--- src/rtl/mix_boot_loader.sv ---
// mix_boot_loader: parses framed host byte stream into MIX core memory writes.
// Frame: SYNC, ADDR_HI, ADDR_LO, CNT_HI, CNT_LO, CNT x 4 data bytes, CHK (XOR of data).
// Holds the core in reset until a complete, checksum-valid image has landed.
module mix_boot_loader #(
  parameter int         ADDR_W    = 12,
  parameter int         WORD_W    = 31,
  parameter logic [7:0] SYNC_BYTE = 8'h4D,
  parameter int         TIMEOUT   = 100000
) (
  input  logic              clk,
  input  logic              reset,
  input  logic              in_valid,
  input  logic [7:0]        in_data,
  output logic              in_ready,
  output logic              mem_we,
  output logic [ADDR_W-1:0] mem_addr,
  output logic [WORD_W-1:0] mem_wdata,
  output logic              cpu_reset,
  output logic              done,
  output logic [1:0]        err
);

  localparam int CNT_W = ADDR_W + 1;
  localparam int DEPTH = 1 << ADDR_W;
  localparam int TO_W  = $clog2(TIMEOUT + 1);
  localparam logic [TO_W-1:0] TO_LAST = TO_W'(TIMEOUT - 1);

  localparam logic [1:0] ERR_NONE = 2'd0;
  localparam logic [1:0] ERR_HDR  = 2'd1;
  localparam logic [1:0] ERR_CHK  = 2'd2;
  localparam logic [1:0] ERR_TO   = 2'd3;

  typedef enum logic [1:0] {S_IDLE, S_HDR, S_DATA, S_CHK} state_t;

  state_t              r_state, w_state;
  logic [1:0]          r_hdr_idx, w_hdr_idx;
  logic [7:0]          r_addr_hi, w_addr_hi;
  logic [7:0]          r_addr_lo, w_addr_lo;
  logic [7:0]          r_cnt_hi, w_cnt_hi;
  logic [ADDR_W-1:0]   r_ptr, w_ptr;
  logic [CNT_W-1:0]    r_words, w_words;
  logic [1:0]          r_lane, w_lane;
  logic [WORD_W-9:0]   r_word, w_word;      // first three bytes of the word in flight
  logic [7:0]          r_xor, w_xor;
  logic [TO_W-1:0]     r_idle, w_idle;
  logic                r_in_ready, w_in_ready;
  logic                r_mem_we, w_mem_we;
  logic [ADDR_W-1:0]   r_mem_addr, w_mem_addr;
  logic [WORD_W-1:0]   r_mem_wdata, w_mem_wdata;
  logic                r_cpu_reset, w_cpu_reset;
  logic                r_done, w_done;
  logic [1:0]          r_err, w_err;

  logic                w_accept;
  logic [15:0]         w_hdr_addr;
  logic [15:0]         w_hdr_cnt;
  logic                w_hdr_bad;
  logic [WORD_W-1:0]   w_full;

  assign w_accept   = in_valid & r_in_ready;
  assign w_hdr_addr = {r_addr_hi, r_addr_lo};
  assign w_hdr_cnt  = {r_cnt_hi, in_data};
  assign w_hdr_bad  = ({1'b0, w_hdr_addr} >= 17'(DEPTH)) ||
                      (w_hdr_cnt == 16'd0) ||
                      ({1'b0, w_hdr_cnt} > 17'(DEPTH));
  // bit31 of the big-endian 32-bit value falls off the top of r_word
  assign w_full     = {r_word, in_data};

  // Frame parser: next state and next values of every register
  always_comb begin
    w_state     = r_state;
    w_hdr_idx   = r_hdr_idx;
    w_addr_hi   = r_addr_hi;
    w_addr_lo   = r_addr_lo;
    w_cnt_hi    = r_cnt_hi;
    w_ptr       = r_ptr;
    w_words     = r_words;
    w_lane      = r_lane;
    w_word      = r_word;
    w_xor       = r_xor;
    w_idle      = r_idle;
    w_in_ready  = 1'b1;
    w_mem_we    = 1'b0;
    w_mem_addr  = r_mem_addr;
    w_mem_wdata = r_mem_wdata;
    w_cpu_reset = r_cpu_reset;
    w_done      = 1'b0;
    w_err       = r_err;

    if (r_state == S_IDLE) begin
      if (w_accept && (in_data == SYNC_BYTE)) begin
        w_cpu_reset = 1'b1;
        w_err       = ERR_NONE;
        w_xor       = 8'h00;
        w_hdr_idx   = 2'd0;
        w_idle      = '0;
        w_state     = S_HDR;
      end else begin
        w_idle = '0;
      end
    end else if (!w_accept) begin
      // inside a frame with no byte this cycle: run the idle timer
      if (r_idle == TO_LAST) begin
        w_err   = ERR_TO;
        w_idle  = '0;
        w_state = S_IDLE;
      end else begin
        w_idle = r_idle + TO_W'(1);
      end
    end else begin
      w_idle = '0;
      case (r_state)
        S_HDR: begin
          w_hdr_idx = r_hdr_idx + 2'd1;
          case (r_hdr_idx)
            2'd0: w_addr_hi = in_data;
            2'd1: w_addr_lo = in_data;
            2'd2: w_cnt_hi  = in_data;
            2'd3: begin
              if (w_hdr_bad) begin
                w_err   = ERR_HDR;
                w_state = S_IDLE;
              end else begin
                w_ptr   = w_hdr_addr[ADDR_W-1:0];
                w_words = w_hdr_cnt[CNT_W-1:0];
                w_lane  = 2'd0;
                w_state = S_DATA;
              end
            end
            default: w_hdr_idx = 2'd0;
          endcase
        end
        S_DATA: begin
          w_xor = r_xor ^ in_data;
          if (r_lane == 2'd3) begin
            w_mem_we    = 1'b1;
            w_mem_addr  = r_ptr;
            w_mem_wdata = w_full;
            w_ptr       = r_ptr + ADDR_W'(1);
            w_words     = r_words - CNT_W'(1);
            w_lane      = 2'd0;
            if (r_words == CNT_W'(1)) begin
              w_state = S_CHK;
            end else begin
              w_state = S_DATA;
            end
          end else begin
            w_word = {r_word[WORD_W-17:0], in_data};
            w_lane = r_lane + 2'd1;
          end
        end
        S_CHK: begin
          if (in_data == r_xor) begin
            w_done      = 1'b1;
            w_cpu_reset = 1'b0;
          end else begin
            w_err = ERR_CHK;
          end
          w_state = S_IDLE;
        end
        default: w_state = S_IDLE;
      endcase
    end
  end

  // State and output registers with synchronous reset
  always_ff @(posedge clk) begin
    if (reset) begin
      r_state     <= S_IDLE;
      r_hdr_idx   <= 2'd0;
      r_addr_hi   <= 8'h00;
      r_addr_lo   <= 8'h00;
      r_cnt_hi    <= 8'h00;
      r_ptr       <= '0;
      r_words     <= '0;
      r_lane      <= 2'd0;
      r_word      <= '0;
      r_xor       <= 8'h00;
      r_idle      <= '0;
      r_in_ready  <= 1'b0;
      r_mem_we    <= 1'b0;
      r_mem_addr  <= '0;
      r_mem_wdata <= '0;
      r_cpu_reset <= 1'b1;
      r_done      <= 1'b0;
      r_err       <= ERR_NONE;
    end else begin
      r_state     <= w_state;
      r_hdr_idx   <= w_hdr_idx;
      r_addr_hi   <= w_addr_hi;
      r_addr_lo   <= w_addr_lo;
      r_cnt_hi    <= w_cnt_hi;
      r_ptr       <= w_ptr;
      r_words     <= w_words;
      r_lane      <= w_lane;
      r_word      <= w_word;
      r_xor       <= w_xor;
      r_idle      <= w_idle;
      r_in_ready  <= w_in_ready;
      r_mem_we    <= w_mem_we;
      r_mem_addr  <= w_mem_addr;
      r_mem_wdata <= w_mem_wdata;
      r_cpu_reset <= w_cpu_reset;
      r_done      <= w_done;
      r_err       <= w_err;
    end
  end

  assign in_ready  = r_in_ready;
  assign mem_we    = r_mem_we;
  assign mem_addr  = r_mem_addr;
  assign mem_wdata = r_mem_wdata;
  assign cpu_reset = r_cpu_reset;
  assign done      = r_done;
  assign err       = r_err;

endmodule
--- config.mk ---
export PLATFORM = ihp-sg13g2
export DESIGN_NAME = mix_boot_loader
export DESIGN_NICKNAME = d
export VERILOG_FILES = /design/src/rtl/mix_boot_loader.sv
export SDC_FILE = /design/constraint.sdc
export NUM_CORES = 1
export LEC_CHECK = 0
export ABC_AREA = 0
export BUFFER_PORTS_ARGS = -buffer_cell sg13g2_buf_2
export CORE_UTILIZATION = 65
export DETAILED_ROUTE_END_ITERATION = 8
export PLACE_DENSITY = 0.85
export SLEW_MARGIN = 10
export SYNTH_ARGS = -nofsm -noshare
export SYNTH_HDL_FRONTEND = slang
export SYNTH_SLANG_ARGS = --single-unit
--- constraint.sdc ---
create_clock -name clk -period 2.45 [get_ports clk]
set_input_delay 0.245 -clock clk [delete_from_list [all_inputs] [get_ports clk]]
set_output_delay 0.245 -clock clk [all_outputs]
set_load 0.05 [all_outputs]
Word level (Yosys, flattened, before mapping)
Index checks and enable logic that the tools add are counted.
{"block": "word_totals", "ff_bits": 152, "inputBits": 11, "output_inout_bits": 49, "wordCells": 124}
{"block": "classes", "n_addsub": 5, "magnitude_cmp": 2, "eq_ne": 20, "n_mux": 44, "bitwise_logic": 7, "reduce_logical": 28}
{"cell": "two-way mux 2 bit", "n": 20}
{"cell": "two-way mux 13 bit", "n": 3}
{"cell": "two-way mux 12 bit", "n": 3}
{"cell": "two-way mux 8 bit", "n": 4}
{"cell": "AND reduction 4 bit", "n": 7}
{"cell": "one-hot mux 13 bit (2 select lines)", "n": 1}
{"cell": "one-hot mux 12 bit (2 select lines)", "n": 1}
{"cell": "adder 17 x 1 -> 17 bit, second input constant", "n": 1}
{"cell": "equality test 17 bit, second input constant", "n": 1}
{"cell": "greater-or-equal comparator 16 x 13 -> 1 bit, second input constant", "n": 1}
{"cell": "greater-than comparator 16 x 13 -> 1 bit, second input constant", "n": 1}
{"cell": "logical NOT 16 bit", "n": 1}
{"cell": "inequality test 4 bit, second input constant", "n": 4}
{"cell": "equality test 13 x 1 -> 1 bit, second input constant", "n": 1}
{"cell": "subtractor 13 x 1 -> 13 bit, second input constant", "n": 1}
{"cell": "adder 12 x 1 -> 12 bit, second input constant", "n": 1}
{"cell": "one-hot mux 2 bit (2 select lines)", "n": 3}
{"cell": "AND reduction 6 bit", "n": 2}
{"cell": "nonzero test 2 bit", "n": 6}
{"cell": "OR reduction 4 bit", "n": 3}
{"cell": "equality test 2 bit, second input constant", "n": 5}
{"cell": "two-way mux 1 bit", "n": 9}
{"cell": "equality test 8 x 7 -> 1 bit, second input constant", "n": 1}
{"cell": "equality test 8 bit", "n": 1}
{"cell": "14 further kinds", "n": 25}

Longest topological paths before layout
Gate-level depths: netlist of the first run.
{"block": "logic_depth", "depth_word": 8, "depth_mapped": 10}

Worst setup path before layout of the first run
Ideal clock, no wire load.
{"block": "synth_path", "path_kind": "input to register", "start": "input in_data[5]", "end": "register r_ptr[10]", "arrival_ns": 1.337, "required_time_ns": 2.323, "slack_ns": 0.985, "path_stages": 9, "path_cell_list": "buf_8 -> or4_1 -> or3_1 -> a221oi_1 -> o21ai_1 -> buf_4 -> buf_16 -> or4_1 -> o21ai_1"}
{"block": "synth_via", "elab_chain_cells": 5, "elab_cells_between_ends": 6, "cone_classes": "1 x order compare; 1 x eq/ne; 4 x reduce/logical"}
{"item": "start, declared", "line_no": "13", "rtl": "input logic [7:0] in_data,"}
{"item": "branches (longest 2 deep; another with greater-than comparator 16 x 13 -> 1 bit)"}
{"item": "logical OR 1 bit *", "line_no": "64", "rtl": "(w_hdr_cnt == 16'd0) ||"}
{"item": "inequality test 2 bit (no source line) *"}
{"item": "AND reduction 6 bit (no source line) *"}
{"item": "end signal, assigned", "line_no": "193", "rtl": "r_ptr <= w_ptr;"}
{"item": "end, declared", "line_no": "40", "rtl": "logic [ADDR_W-1:0] r_ptr, w_ptr;"}
Mark *: on every way between the ends.
A chain may end at the register's enable or synchronous reset.

Final worst setup path of the first run
{"block": "layout_path", "start": "register r_state[0]", "end": "register r_ptr[6]"}
{"block": "layout_via", "elab_chain_cells": 3, "elab_cells_between_ends": 10, "cone_classes": "5 x eq/ne; 1 x mux; 1 x bitwise; 3 x reduce/logical"}
{"item": "start, declared", "line_no": "35", "rtl": "state_t r_state, w_state;"}
{"item": "start signal, assigned", "line_no": "188", "rtl": "r_state <= w_state;"}
{"item": "equality test 2 x 1 -> 1 bit, or another cell as far along", "line_no": "112", "rtl": "case (r_state)"}
{"item": "inequality test 2 bit (no source line), or another cell as far along"}
{"item": "AND reduction 6 bit (no source line)"}
Parallel ways exist; a longest one is shown, timed or not.

==> reports/qor.txt, run 1 <==
GRT
--------------------------------------------------------------------------------------
Total congestion overflow after global routing ..........................            0
Antenna violations before repair ........................................            0
Number of global-route vias before repair ...............................         6998
Largest net degree at the start of global routing .......................           17
Global-route total usage across every layer .............................        10.9%
Wire length of the first global-routing pass ............................     43700 um

PLACED DESIGN
--------------------------------------------------------------------------------------
Port Buffers ............................................................           59
Count of placed standard cells including taps ...........................         1128
Routability cong. .......................................................        0.469
Detail Placement HPWL ...................................................     19300 um

STA
--------------------------------------------------------------------------------------
Final critical-path share of the clock period ...........................        77.3%
Hold Fails Final Rpt ....................................................            0
Final count of negative-setup-slack endpoints ...........................            0
Worst-case clock skew ...................................................    0.0111 ns
Max Clk Rate ............................................................      528 MHz
Number of pins exceeding their max-slew limit in the final report .......            0
Tightest slew margin relative to the limit ..............................        79.5%
Slew at the pin closest to its max-slew limit ...........................     0.514 ns
Final Critical Period ...................................................      1.89 ns
Max-fanout violation count ..............................................            1
Unrepaired setup endpoints after global routing .........................        false
Fin Setup TNS ...........................................................         0 ns

LOGIC SYNTHESIS
--------------------------------------------------------------------------------------
Share of synthesized area occupied by flip-flops and latches ............        51.4%
Cells after Synth .......................................................          905
Number of warnings reported in the yosys synthesis log ..................            1
Number of synthesized register bits .....................................          152
Per-instance average area after synthesis ...............................     16.0 um2
Post-synthesis cell type count ..........................................           35
Cell area after synthesis ...............................................    14500 um2
Leading register cell type out of synthesis .............................     dfrbpq_1

DIE
--------------------------------------------------------------------------------------
Die boundary width ......................................................       184 um
Rows ....................................................................           39
Area of the die .........................................................    34000 um2
Ports placed on the boundary ............................................           60
Taps Inserted ...........................................................            0
Placeable core region ...................................................    21900 um2
Starting utilization of the core area ...................................        66.0%
Die Span Y ..............................................................       184 um

SETUP PATH
--------------------------------------------------------------------------------------
Register-to-Register Path Depth .........................................            9
CP endpoint kind ........................................................     register
Reg-to-reg endpoint ..................................................... r_ptr[6]$_SDFFE_PP0P_
Critical path class ..................................................... register to register
Crit-path max FO ........................................................            8
Arr. time, crit path ....................................................      2.13 ns
Data required time at the worst endpoint ................................      2.69 ns
Worst Setup Start Kind ..................................................     register
Internal reg-to-reg setup slack .........................................      0.56 ns
Critical register-to-register path startpoint ........................... r_state[0]$_SDFFE_PP0P_

DETAILED ROUTING
--------------------------------------------------------------------------------------
Drt first pass iters ....................................................            5
Average wire per cell in the routed design ..............................      22.4 um
Vias after detailed routing .............................................         7010
Number of DRC markers in iteration 0 ....................................          491
Average vias per placed instance ........................................         5.92
Antenna-violating nets left .............................................            0
DRC Markers .............................................................            0
Total Routed Length .....................................................     26500 um

POWER
--------------------------------------------------------------------------------------
Leakage .................................................................       382 nW
Total power of the final layout .........................................      6.31 mW
Power per standard cell area ............................................   360 nW/um2
Peak ir drop on the vdd network .........................................      7.90 mV

CELLS AND AREA
--------------------------------------------------------------------------------------
Antenna diode count .....................................................            0
Total number of nets in the final design ................................         1190
Leading cell types in the layout, fill and taps excluded ................ nand2_1 (206), dfrbpq_1 (152), tiehi (152)
Filler-free cell count of the finished design ...........................         1185
Area growth from synthesis to final layout ..............................        21.0%
Commonest non-fill, non-tap cell in the layout ..........................      nand2_1
Layout cell share with drive strength beyond 1 ..........................        11.9%

CLOCK NETWORK
--------------------------------------------------------------------------------------
Insertion delay of the later-clocked pin in the worst-skew pair .........      0.37 ns
Clk Tree Root Cell ......................................................        buf_8
Buffers inserted during post-CTS setup optimization .....................            0
Resized Gates After CTS .................................................            0
Total CTS buffers .......................................................           49
Clock tree from TritonCTS ...............................................        built
Buffers from clock root to sink, at most ................................            3
Clock slew at the register clock pins of the worst setup and hold paths .      0.03 ns
Clock tree sinks ........................................................          152
CTS Hold Bufs ...........................................................            0
Number of H-tree levels .................................................            5

RUN STATUS
--------------------------------------------------------------------------------------
Failing checks .......................................................... max-fanout violations
Result of the run ....................................................... complete, but fails checks

MIN PATH
--------------------------------------------------------------------------------------
Start point of the worst min-delay path .................................   in_data[6]
Number of cells traversed by the worst hold path ........................            3
Hold-critical path endpoint ............................................. r_addr_lo[6]$_SDFFE_PP0P_
Hold crit path type ..................................................... primary input to register

JOB
--------------------------------------------------------------------------------------
Max-capacitance violation count .........................................            0

-- power by group --
part	internal (mW)	switching, mW
Combinational	0.0315	0.115
Sequential	3.37	0.00279
Clock	1.94	0.848
Total	5.34	0.966
-- worst max-delay path, stage by stage (launching register included) --
cell      delay, ns
dfrbpq_1       0.24
nand2b_1       0.17
buf_1          0.20
nor3_2         0.26
a221oi_1       0.09
o21ai_1        0.22
buf_1          0.24
buf_1          0.18
nor3_2         0.07
o21ai_1        0.10
-- worst max path at each step --
stage                            start                       to  slack, ns  cells past startpoint
2_1_floorplan               in_data[5]   r_ptr[10]$_SDFFE_PP0P_       0.99                      9
3_3_place_gp                in_data[6]    r_ptr[3]$_SDFFE_PP0P_       0.58                      9
3_5_place_dp                in_data[6]    r_ptr[6]$_SDFFE_PP0P_       0.48                     10
4_1_cts           r_idle[0]$_SDFF_PP0_  r_words[3]$_SDFFE_PP0P_       0.59                      7
5_1_grt           r_idle[0]$_SDFF_PP0_  r_words[3]$_SDFFE_PP0P_       0.36                      7
6_report       r_state[0]$_SDFFE_PP0P_    r_ptr[6]$_SDFFE_PP0P_       0.56                      9
-- synthesized netlist by cell type, types with 7 or more instances --
cell type,n,area (um2)
nand3_1,18,163
nor3_2,23,376
dfrbpq_1,152,7450
nor3_1,22,200
nand2b_1,14,127
xnor2_1,11,160
buf_4,11,160
inv_1,11,59.9
and2_1,11,99.8
xor2_1,14,203
nor2b_1,7,63.5
a22oi_1,8,86.8
nand2_1,206,1500
nand3b_1,9,114
buf_1,50,363
nand4_1,23,250
o21ai_1,62,562
or4_1,13,189
a21oi_1,117,1060
buf_2,16,145
nor2_1,58,421
-- logic make-up (layout without fill, tap and decap cells) --
family,after synthesis,count (layout),synth area share [%]
AO/OA/AOI/OAI,195,195,12.5
XOR/XNOR,25,25,2.50
buffers and inverters,95,224,6.31
flip-flops,152,152,51.4
multiplexers,5,5,0.626
other,1,152,0.0501
AND/OR/NAND/NOR,432,432,26.6
-- stage by stage --
stage | hold WS (ns) | area, um2 | worst slack [ns] | utilization [%]
2_1_floorplan | 0.272 | 15600 | 0.985 | -
3_3_place_gp | 0.279 | 16000 | 0.580 | 72.9
3_5_place_dp | 0.286 | 16000 | 0.482 | 72.9
4_1_cts | 0.0819 | 17500 | 0.591 | 79.9
5_1_grt | 0.0804 | 17500 | 0.363 | 79.9
6_report | 0.0968 | 17500 | 0.556 | 79.9
-- layer usage --
metal | global-route usage [%] | wire [um]
Metal2 | 28.8 | 14200
Metal3 | 15.7 | 10800
Metal4 | 0.636 | 1460
Metal5 | 0 | 14
-- layout make-up --
class / count / area [um2]
clock buffers: 49 / 1500
fillers: 894 / 4410
tie cells: 152 / 1100
inverters: 11 / 59.9
repair buffers: 156 / 1250
flip-flops and latches: 152 / 7450
clock inverters: 8 / 43.5
multi-input cells: 657 / 6120
-- flip-flops by register name, summed over array words and instances (netlist names), 8 cells and up --
signal,flops
r_ptr,12
r_word,23
r_addr_hi,8
r_idle,17
r_xor,8
r_addr_lo,8
r_words,13
mem_addr,12
r_cnt_hi,8
mem_wdata,31
Note: power is estimated with default switching activity, not from simulation.
==> run 2: changes to the inputs <==
--- a/config.mk
+++ b/config.mk
@@ -7,9 +7,9 @@
 export LEC_CHECK = 0
 export ABC_AREA = 0
 export BUFFER_PORTS_ARGS = -buffer_cell sg13g2_buf_2
-export CORE_UTILIZATION = 65
+export CORE_UTILIZATION = 54
 export DETAILED_ROUTE_END_ITERATION = 8
-export PLACE_DENSITY = 0.85
+export PLACE_DENSITY = 0.75
 export SLEW_MARGIN = 10
 export SYNTH_ARGS = -nofsm -noshare
 export SYNTH_HDL_FRONTEND = slang
==> constraint.sdc (replaced) <==
create_clock -name clk -period 1.7 [get_ports clk]
set_input_delay 0.17 -clock clk [delete_from_list [all_inputs] [get_ports clk]]
set_output_delay 0.17 -clock clk [all_outputs]
set_load 0.05 [all_outputs]
==> run 2 against run 1 <==
Effect of this change: the flow still finishes with violations (max-fanout violations); highest routed layer is now Metal4; sequential share of layout area is 0.50 points lower; global-route usage is 1.5 points lower; final area is 1.2% higher; worst setup slack worse by 0.43 ns; sequential power is 44% higher; power is 44% higher; clock power is 44% higher.
==> reports/qor.txt, run 2 (synthesized netlist as in run 1, its figures left out) <==
CELLS AND AREA
--------------------------------------------------------------------------------------
Antenna diode count .....................................................            0   unchanged
Layout cell share with drive strength beyond 1 ..........................        12.4%   was 11.9%
Total number of nets in the final design ................................         1211   was 1190
Commonest non-fill, non-tap cell in the layout ..........................      nand2_1   unchanged
Finished Core Util ......................................................        68.5%   was 79.9%
Area growth from synthesis to final layout ..............................        22.4%   was 21.0%
Number of flip-flops in the largest register ............................           31   unchanged
Leading cell types in the layout, fill and taps excluded ................ nand2_1 (206), dfrbpq_1 (152), tiehi (152)   unchanged
Filler-free cell count of the finished design ...........................         1206   was 1185

SETUP PATH
--------------------------------------------------------------------------------------
Peak per-stage delay on the critical path ...............................      0.25 ns   was 0.26 ns
Critical path class ..................................................... register to register   unchanged
Critical register-to-register path startpoint ........................... r_state[0]$_SDFFE_PP0P_   unchanged
Top Family by Delay on Critical Path .................................... simple AND/OR/NAND/NOR gates   was buffers and inverters
Crit-path most repeated cell ............................................      nand2_1   was buf_1
Worst Setup Start Kind ..................................................     register   unchanged
Internal reg-to-reg setup slack .........................................      0.12 ns   was 0.56 ns
Crit-path max FO ........................................................            8   unchanged
Data required time at the worst endpoint ................................      1.94 ns   was 2.69 ns
Worst Path Buf+Inv ......................................................            3   unchanged
Reg-to-reg endpoint ..................................................... mem_wdata[13]$_SDFFE_PP0P_   was r_ptr[6]$_SDFFE_PP0P_
Register-to-Register Path Depth .........................................            8   was 9
Critical path's slowest cell ............................................       nor2_2   was nor3_2
Arr. time, crit path ....................................................      1.82 ns   was 2.13 ns
CP endpoint kind ........................................................     register   unchanged
Cells along the critical path ........................................... nand2b_1 -> nor2_2 -> nand2_1 -> buf_8 -> buf_2 -> buf_1 -> nand2_1 -> a21oi_1   was nand2b_1 -> buf_1 -> nor3_2 -> a221oi_1 -> o21ai_1 -> buf_1 -> buf_1 -> nor3_2 -> o21ai_1

DIE
--------------------------------------------------------------------------------------
Taps Inserted ...........................................................            0   unchanged
Placeable core region ...................................................    25900 um2   was 21900 um2
Die Span Y ..............................................................       199 um   was 184 um
Die boundary width ......................................................       199 um   was 184 um
Starting utilization of the core area ...................................        55.9%   was 66.0%
Rows ....................................................................           42   was 39
Ports placed on the boundary ............................................           60   unchanged
Area of the die .........................................................    39500 um2   was 34000 um2

STA
--------------------------------------------------------------------------------------
Hold Fails Final Rpt ....................................................            0   unchanged
Tightest slew margin relative to the limit ..............................        81.7%   was 79.5%
Final count of negative-setup-slack endpoints ...........................            0   unchanged
Worst-case clock skew ...................................................    0.0107 ns   was 0.0111 ns
Crit path setup slack, layout ...........................................     0.123 ns   was 0.556 ns
Final Critical Period ...................................................      1.58 ns   was 1.89 ns
Fin Setup TNS ...........................................................         0 ns   unchanged
Number of pins exceeding their max-slew limit in the final report .......            0   unchanged
Unrepaired setup endpoints after global routing .........................        false   unchanged
Max Clk Rate ............................................................      634 MHz   was 528 MHz
Max-fanout violation count ..............................................            1   unchanged
Slew at the pin closest to its max-slew limit ...........................     0.458 ns   was 0.514 ns
Final critical-path share of the clock period ...........................        92.8%   was 77.3%

POWER
--------------------------------------------------------------------------------------
Peak ir drop on the vdd network .........................................      19.4 mV   was 7.90 mV
Clock network fraction of total power ...................................        44.2%   was 44.3%
Power share of the sequential group .....................................        53.4%   about the same
Total power of the final layout .........................................      9.10 mW   was 6.31 mW
Combinational group share of total power ................................         2.4%   was 2.3%
Fraction of power spent switching nets ..................................        15.3%   about the same
Leakage .................................................................       602 nW   was 382 nW
Net switching component of the power ....................................      1.39 mW   was 966 uW
Power per standard cell area ............................................   513 nW/um2   was 360 nW/um2
P_int ...................................................................      7.70 mW   was 5.34 mW

CLOCK NETWORK
--------------------------------------------------------------------------------------
Resized Gates After CTS .................................................            0   unchanged
Buffers from clock root to sink, at most ................................            3   unchanged
Clock tree from TritonCTS ...............................................        built   unchanged
Insertion delay of the later-clocked pin in the worst-skew pair .........      0.37 ns   about the same
CTS Hold Bufs ...........................................................            0   unchanged
Number of H-tree levels .................................................            5   unchanged
Buffers inserted during post-CTS setup optimization .....................            0   unchanged
Clock slew at the register clock pins of the worst setup and hold paths .      0.03 ns   about the same
Total CTS buffers .......................................................           49   unchanged
Clock tree sinks ........................................................          152   unchanged
Clk Tree Root Cell ......................................................        buf_8   unchanged

RUN STATUS
--------------------------------------------------------------------------------------
Result of the run ....................................................... complete, but fails checks   unchanged
Failing checks .......................................................... max-fanout violations   unchanged

DETAILED ROUTING
--------------------------------------------------------------------------------------
Total Routed Length .....................................................     27100 um   was 26500 um
Drt first pass iters ....................................................            5   unchanged
Antenna-violating nets left .............................................            0   unchanged
Routed wire length on Metal4 ............................................      1230 um   was 1460 um
Average wire per cell in the routed design ..............................      22.4 um   about the same
DRC Markers .............................................................            0   unchanged
Detailed-routed wire length on Metal3 ...................................     11300 um   was 10800 um
Number of DRC markers in iteration 0 ....................................          384   was 491
Average vias per placed instance ........................................         5.65   was 5.92
Vias after detailed routing .............................................         6814   was 7010
Metal2 WL ...............................................................     14600 um   was 14200 um

MIN PATH
--------------------------------------------------------------------------------------
Hold-critical path endpoint ............................................. r_cnt_hi[3]$_SDFFE_PP0P_   was r_addr_lo[6]$_SDFFE_PP0P_
Hold crit path type ..................................................... primary input to register   unchanged
Start point of the worst min-delay path .................................   in_data[3]   was in_data[6]
Number of cells traversed by the worst hold path ........................            3   unchanged

GRT
--------------------------------------------------------------------------------------
Largest net degree at the start of global routing .......................           17   unchanged
Number of global-route vias before repair ...............................         7003   was 6998
Total congestion overflow after global routing ..........................            0   unchanged
Metal2 usage in global routing ..........................................        24.3%   was 28.8%
GRT Max-Usage Layer .....................................................       Metal2   unchanged
Metal4 Usage GRT ........................................................       0.236%   was 0.636%
Metal3 demand-to-capacity share in global routing .......................        14.2%   was 15.7%
Wire length of the first global-routing pass ............................     44100 um   was 43700 um
Antenna violations before repair ........................................            0   unchanged
Global-route total usage across every layer .............................        9.41%   was 10.9%

PLACED DESIGN
--------------------------------------------------------------------------------------
Routability cong. .......................................................        0.476   was 0.469
Worst setup timing slack at the placement stage .........................    0.0487 ns   was 0.482 ns
Detail Placement HPWL ...................................................     20400 um   was 19300 um
Count of placed standard cells including taps ...........................         1149   was 1128
Port Buffers ............................................................           59   unchanged

JOB
--------------------------------------------------------------------------------------
Max-capacitance violation count .........................................            0   unchanged

## run 2: how the worst max path moves through the flow
stage                                      end  cells after the start  slack, ns                    start
global placement         r_ptr[5]$_SDFFE_PP0P_                      9       0.11               in_data[5]
finish              mem_wdata[13]$_SDFFE_PP0P_                      8       0.12  r_state[0]$_SDFFE_PP0P_
CTS                 mem_wdata[13]$_SDFFE_PP0P_                      8       0.13  r_state[0]$_SDFFE_PP0P_
global route        mem_wdata[13]$_SDFFE_PP0P_                      8       0.02  r_state[1]$_SDFFE_PP0P_
floorplan               r_ptr[10]$_SDFFE_PP0P_                      9       0.31               in_data[5]
detailed placement       r_ptr[8]$_SDFFE_PP0P_                      9       0.05               in_data[5]
## run 2: metrics by stage
step,cell area (um2),hold slack (ns)
after global placement,16200,0.288
after global routing,17700,0.0239
after CTS,17700,0.0130
after detailed placement,16200,0.290
after floorplan,15600,0.272
final,17700,0.0299
## run 2: layer usage
metal | vias to the layer above | part of all wire (%)
Metal2 | 2982 | 54
Metal1 | 3651 | -
Metal3 | 181 | 42
Metal5 | - | 0
Metal4 | 0 | 4.5
## run 2: power by group through the flow
stage	Sequential, mW	Combinational [mW]	Clock (mW)
3_5_place_dp	4.89	0.211	0
2_1_floorplan	4.90	0.166	0
5_1_grt	4.85	0.245	4.24
3_3_place_gp	4.89	0.208	0
4_1_cts	4.85	0.211	4.06
6_report	4.85	0.219	4.02
## run 2: worst reg2reg max path, stage by stage (launching register included)
cell and delay (ns):
dfrbpq_1 0.23, nand2b_1 0.23, nor2_2 0.25, nand2_1 0.25, buf_8 0.14, buf_2 0.08
buf_1 0.13, nand2_1 0.07, a21oi_1 0.07
## run 2: area by class of cell
| type | count | area [um2] |
|---|---|---|
| clock buffers | 49 | 1500 |
| clock inverters | 8 | 43.5 |
| fillers | 1272 | 8170 |
| inverters | 11 | 59.9 |
| multi-input cells | 657 | 6120 |
| flip-flops and latches | 152 | 7450 |
| tie cells | 152 | 1100 |
| repair buffers | 177 | 1460 |
==> run 3: changes to the inputs <==
--- a/config.mk
+++ b/config.mk
@@ -10,6 +10,7 @@
 export CORE_UTILIZATION = 54
 export DETAILED_ROUTE_END_ITERATION = 8
 export PLACE_DENSITY = 0.75
+export REMOVE_ABC_BUFFERS = 1
 export SLEW_MARGIN = 10
 export SYNTH_ARGS = -nofsm -noshare
 export SYNTH_HDL_FRONTEND = slang
==> run 3 against run 2 <==
Effect of this change: the run still ends with max-fanout violations unresolved; utilization is essentially flat; combinational power is essentially flat; clock power grew 1%; clock-buffer cell count is the same; via count grew 2.0%; final cell count is essentially flat; register-to-register slack gained 0.02 ns; sequential share of layout area is essentially flat; largest power group unchanged.
==> reports/qor.txt, run 3 (synthesized netlist as in run 1, its figures left out) <==
RUN STATUS
--------------------------------------------------------------------------------------
Result of the run ....................................................... complete, but fails checks   unchanged
Failing checks .......................................................... max-fanout violations   unchanged

CLOCK NETWORK
--------------------------------------------------------------------------------------
Clk Tree Root Cell ......................................................        buf_8   unchanged
Number of H-tree levels .................................................            5   unchanged
Total CTS buffers .......................................................           49   unchanged
CTS Hold Bufs ...........................................................            0   unchanged
Clock tree sinks ........................................................          152   unchanged
Clock tree from TritonCTS ...............................................        built   unchanged
Resized Gates After CTS .................................................            0   unchanged
Buffers inserted during post-CTS setup optimization .....................            0   unchanged
Clock slew at the register clock pins of the worst setup and hold paths .      0.03 ns   about the same
Buffers from clock root to sink, at most ................................            3   unchanged
Insertion delay of the later-clocked pin in the worst-skew pair .........      0.37 ns   about the same

DIE
--------------------------------------------------------------------------------------
Die boundary width ......................................................       199 um   unchanged
Taps Inserted ...........................................................            0   unchanged
Starting utilization of the core area ...................................        55.9%   unchanged
Area of the die .........................................................    39500 um2   unchanged
Die Span Y ..............................................................       199 um   unchanged
Placeable core region ...................................................    25900 um2   unchanged
Rows ....................................................................           42   unchanged
Ports placed on the boundary ............................................           60   unchanged

STA
--------------------------------------------------------------------------------------
Hold Fails Final Rpt ....................................................            0   unchanged
Max Clk Rate ............................................................      643 MHz   was 634 MHz
Tightest slew margin relative to the limit ..............................        81.0%   was 81.7%
Worst-case clock skew ...................................................   0.00762 ns   was 0.0107 ns
WHS .....................................................................    0.0231 ns   was 0.0299 ns
Max-fanout violation count ..............................................            1   unchanged
Unrepaired setup endpoints after global routing .........................        false   unchanged
Slew at the pin closest to its max-slew limit ...........................     0.476 ns   was 0.458 ns
Final Critical Period ...................................................      1.56 ns   was 1.58 ns
Number of pins exceeding their max-slew limit in the final report .......            0   unchanged
Final count of negative-setup-slack endpoints ...........................            0   unchanged
Final critical-path share of the clock period ...........................        91.5%   was 92.8%

SETUP PATH
--------------------------------------------------------------------------------------
Crit-path max FO ........................................................            8   unchanged
Cells along the critical path ........................................... or2_1 -> nor4_1 -> nand3_1 -> buf_4 -> a221oi_1 -> buf_2 -> buf_1 -> nand4_1 -> o21ai_1   was nand2b_1 -> nor2_2 -> nand2_1 -> buf_8 -> buf_2 -> buf_1 -> nand2_1 -> a21oi_1
Worst Path Buf+Inv ......................................................            3   unchanged
Critical path's slowest cell ............................................       nor4_1   was nor2_2
Data required time at the worst endpoint ................................      1.93 ns   was 1.94 ns
CP endpoint kind ........................................................     register   unchanged
Peak per-stage delay on the critical path ...............................      0.23 ns   was 0.25 ns
Top Family by Delay on Critical Path .................................... simple AND/OR/NAND/NOR gates   unchanged
Arr. time, crit path ....................................................      1.79 ns   was 1.82 ns
Critical path class ..................................................... register to register   unchanged
Worst Setup Start Kind ..................................................     register   unchanged

POWER
--------------------------------------------------------------------------------------
Leakage .................................................................       600 nW   was 602 nW
Power per standard cell area ............................................   515 nW/um2   was 513 nW/um2
Peak ir drop on the vdd network .........................................      22.2 mV   was 19.4 mV

CELLS AND AREA
--------------------------------------------------------------------------------------
Leading cell types in the layout, fill and taps excluded ................ nand2_1 (206), dfrbpq_1 (152), tiehi (152)   unchanged
Number of flip-flops in the largest register ............................           31   unchanged
Commonest non-fill, non-tap cell in the layout ..........................      nand2_1   unchanged
Antenna diode count .....................................................            0   unchanged
Total of fill cells in the finished design ..............................         1277   was 1272
Filler-free cell count of the finished design ...........................         1205   was 1206
Total number of nets in the final design ................................         1210   was 1211
Area growth from synthesis to final layout ..............................        22.4%   about the same
Layout cell share with drive strength beyond 1 ..........................        12.5%   was 12.4%
Finished Core Util ......................................................        68.4%   was 68.5%

DETAILED ROUTING
--------------------------------------------------------------------------------------
Number of DRC markers in iteration 0 ....................................          420   was 384
Antenna-violating nets left .............................................            0   unchanged
Total Routed Length .....................................................     27900 um   was 27100 um
Drt first pass iters ....................................................            5   unchanged
Average vias per placed instance ........................................         5.77   was 5.65
Average wire per cell in the routed design ..............................      23.1 um   was 22.4 um
Vias after detailed routing .............................................         6951   was 6814
DRC Markers .............................................................            0   unchanged

GRT
--------------------------------------------------------------------------------------
Wire length of the first global-routing pass ............................     44300 um   was 44100 um
Global-route total usage across every layer .............................        9.49%   was 9.41%
Total congestion overflow after global routing ..........................            0   unchanged
Antenna violations before repair ........................................            0   unchanged
Largest net degree at the start of global routing .......................           17   unchanged
Number of global-route vias before repair ...............................         7007   was 7003

PLACED DESIGN
--------------------------------------------------------------------------------------
Detail Placement HPWL ...................................................     20400 um   about the same
Routability cong. .......................................................        0.487   was 0.476
Port Buffers ............................................................           59   unchanged
Count of placed standard cells including taps ...........................         1147   was 1149

JOB
--------------------------------------------------------------------------------------
Max-capacitance violation count .........................................            0   unchanged

MIN PATH
--------------------------------------------------------------------------------------
Hold crit path type ..................................................... primary input to register   unchanged

==> run 3: cell count changes in the layout (fill, tap and decap cells not counted) <==
cell | previous run | this run
buf_1 | 106 | 103
buf_4 | 1 | 5
buf_8 | 36 | 34
==> run 3: worst paths after layout <==
kind                                                 end  slack [ns]  cells past startpoint                     start
worst max-delay path             r_words[7]$_SDFFE_PP0P_        0.14                      9     r_idle[13]$_SDFF_PP0_
worst max register to register   r_words[7]$_SDFFE_PP0P_        0.14                      9     r_idle[13]$_SDFF_PP0_
worst min-delay path            r_cnt_hi[0]$_SDFFE_PP0P_        0.02                      3                in_data[0]
worst min register to register  mem_addr[6]$_SDFFE_PP0P_        0.29                      2  mem_addr[6]$_SDFFE_PP0P_
==> run 3: layout make-up <==
type / count / area [um2] / area share (%)
clock buffer: 49 / 1500 / 8.48
clock inverter: 8 / 43.5 / 0.246
timing repair buffer: 176 / 1450 / 8.19
inverter: 11 / 59.9 / 0.338
tie: 152 / 1100 / 6.22
multi-input combinational: 657 / 6120 / 34.5
sequential: 152 / 7450 / 42.0
==> run 3: power breakdown <==
group	total, mW	switching [mW]	internal [mW]
clock network	4.06	1.26	2.80
logic	0.222	0.170	0.0514
registers	4.85	0.00388	4.85
==> run 3: through the flow <==
stage / TNS (ns) / instance area (um2) / setup slack (ns) / power (mW)
after floorplan: -102.98 / 14700 / -1.29 / 4.99
after global placement: 0 / 16200 / 0.127 / 5.10
after detailed placement: 0 / 16200 / 0.0846 / 5.11
after CTS: 0 / 17700 / 0.118 / 9.16
after global routing: 0 / 17700 / 0.0147 / 9.36
final: 0 / 17700 / 0.144 / 9.14
==> run 3: worst reg2reg max path, delay by kind of cell (launching register included) <==
kind | cells | stage delay, ns
simple gates | 4 | 0.61
flops | 1 | 0.19
buf+inv | 3 | 0.40
compound gates | 2 | 0.22
==> run 3: layer usage <==
layer	wire length, um	global-route usage [%]	part of all wire (%)	vias up
Metal3	11700	14.2	42	163
Metal5	0	0	0	-
Metal1	-	-	-	3640
Metal2	15200	24.8	55	3148
Metal4	956	0.0673	3.4	0
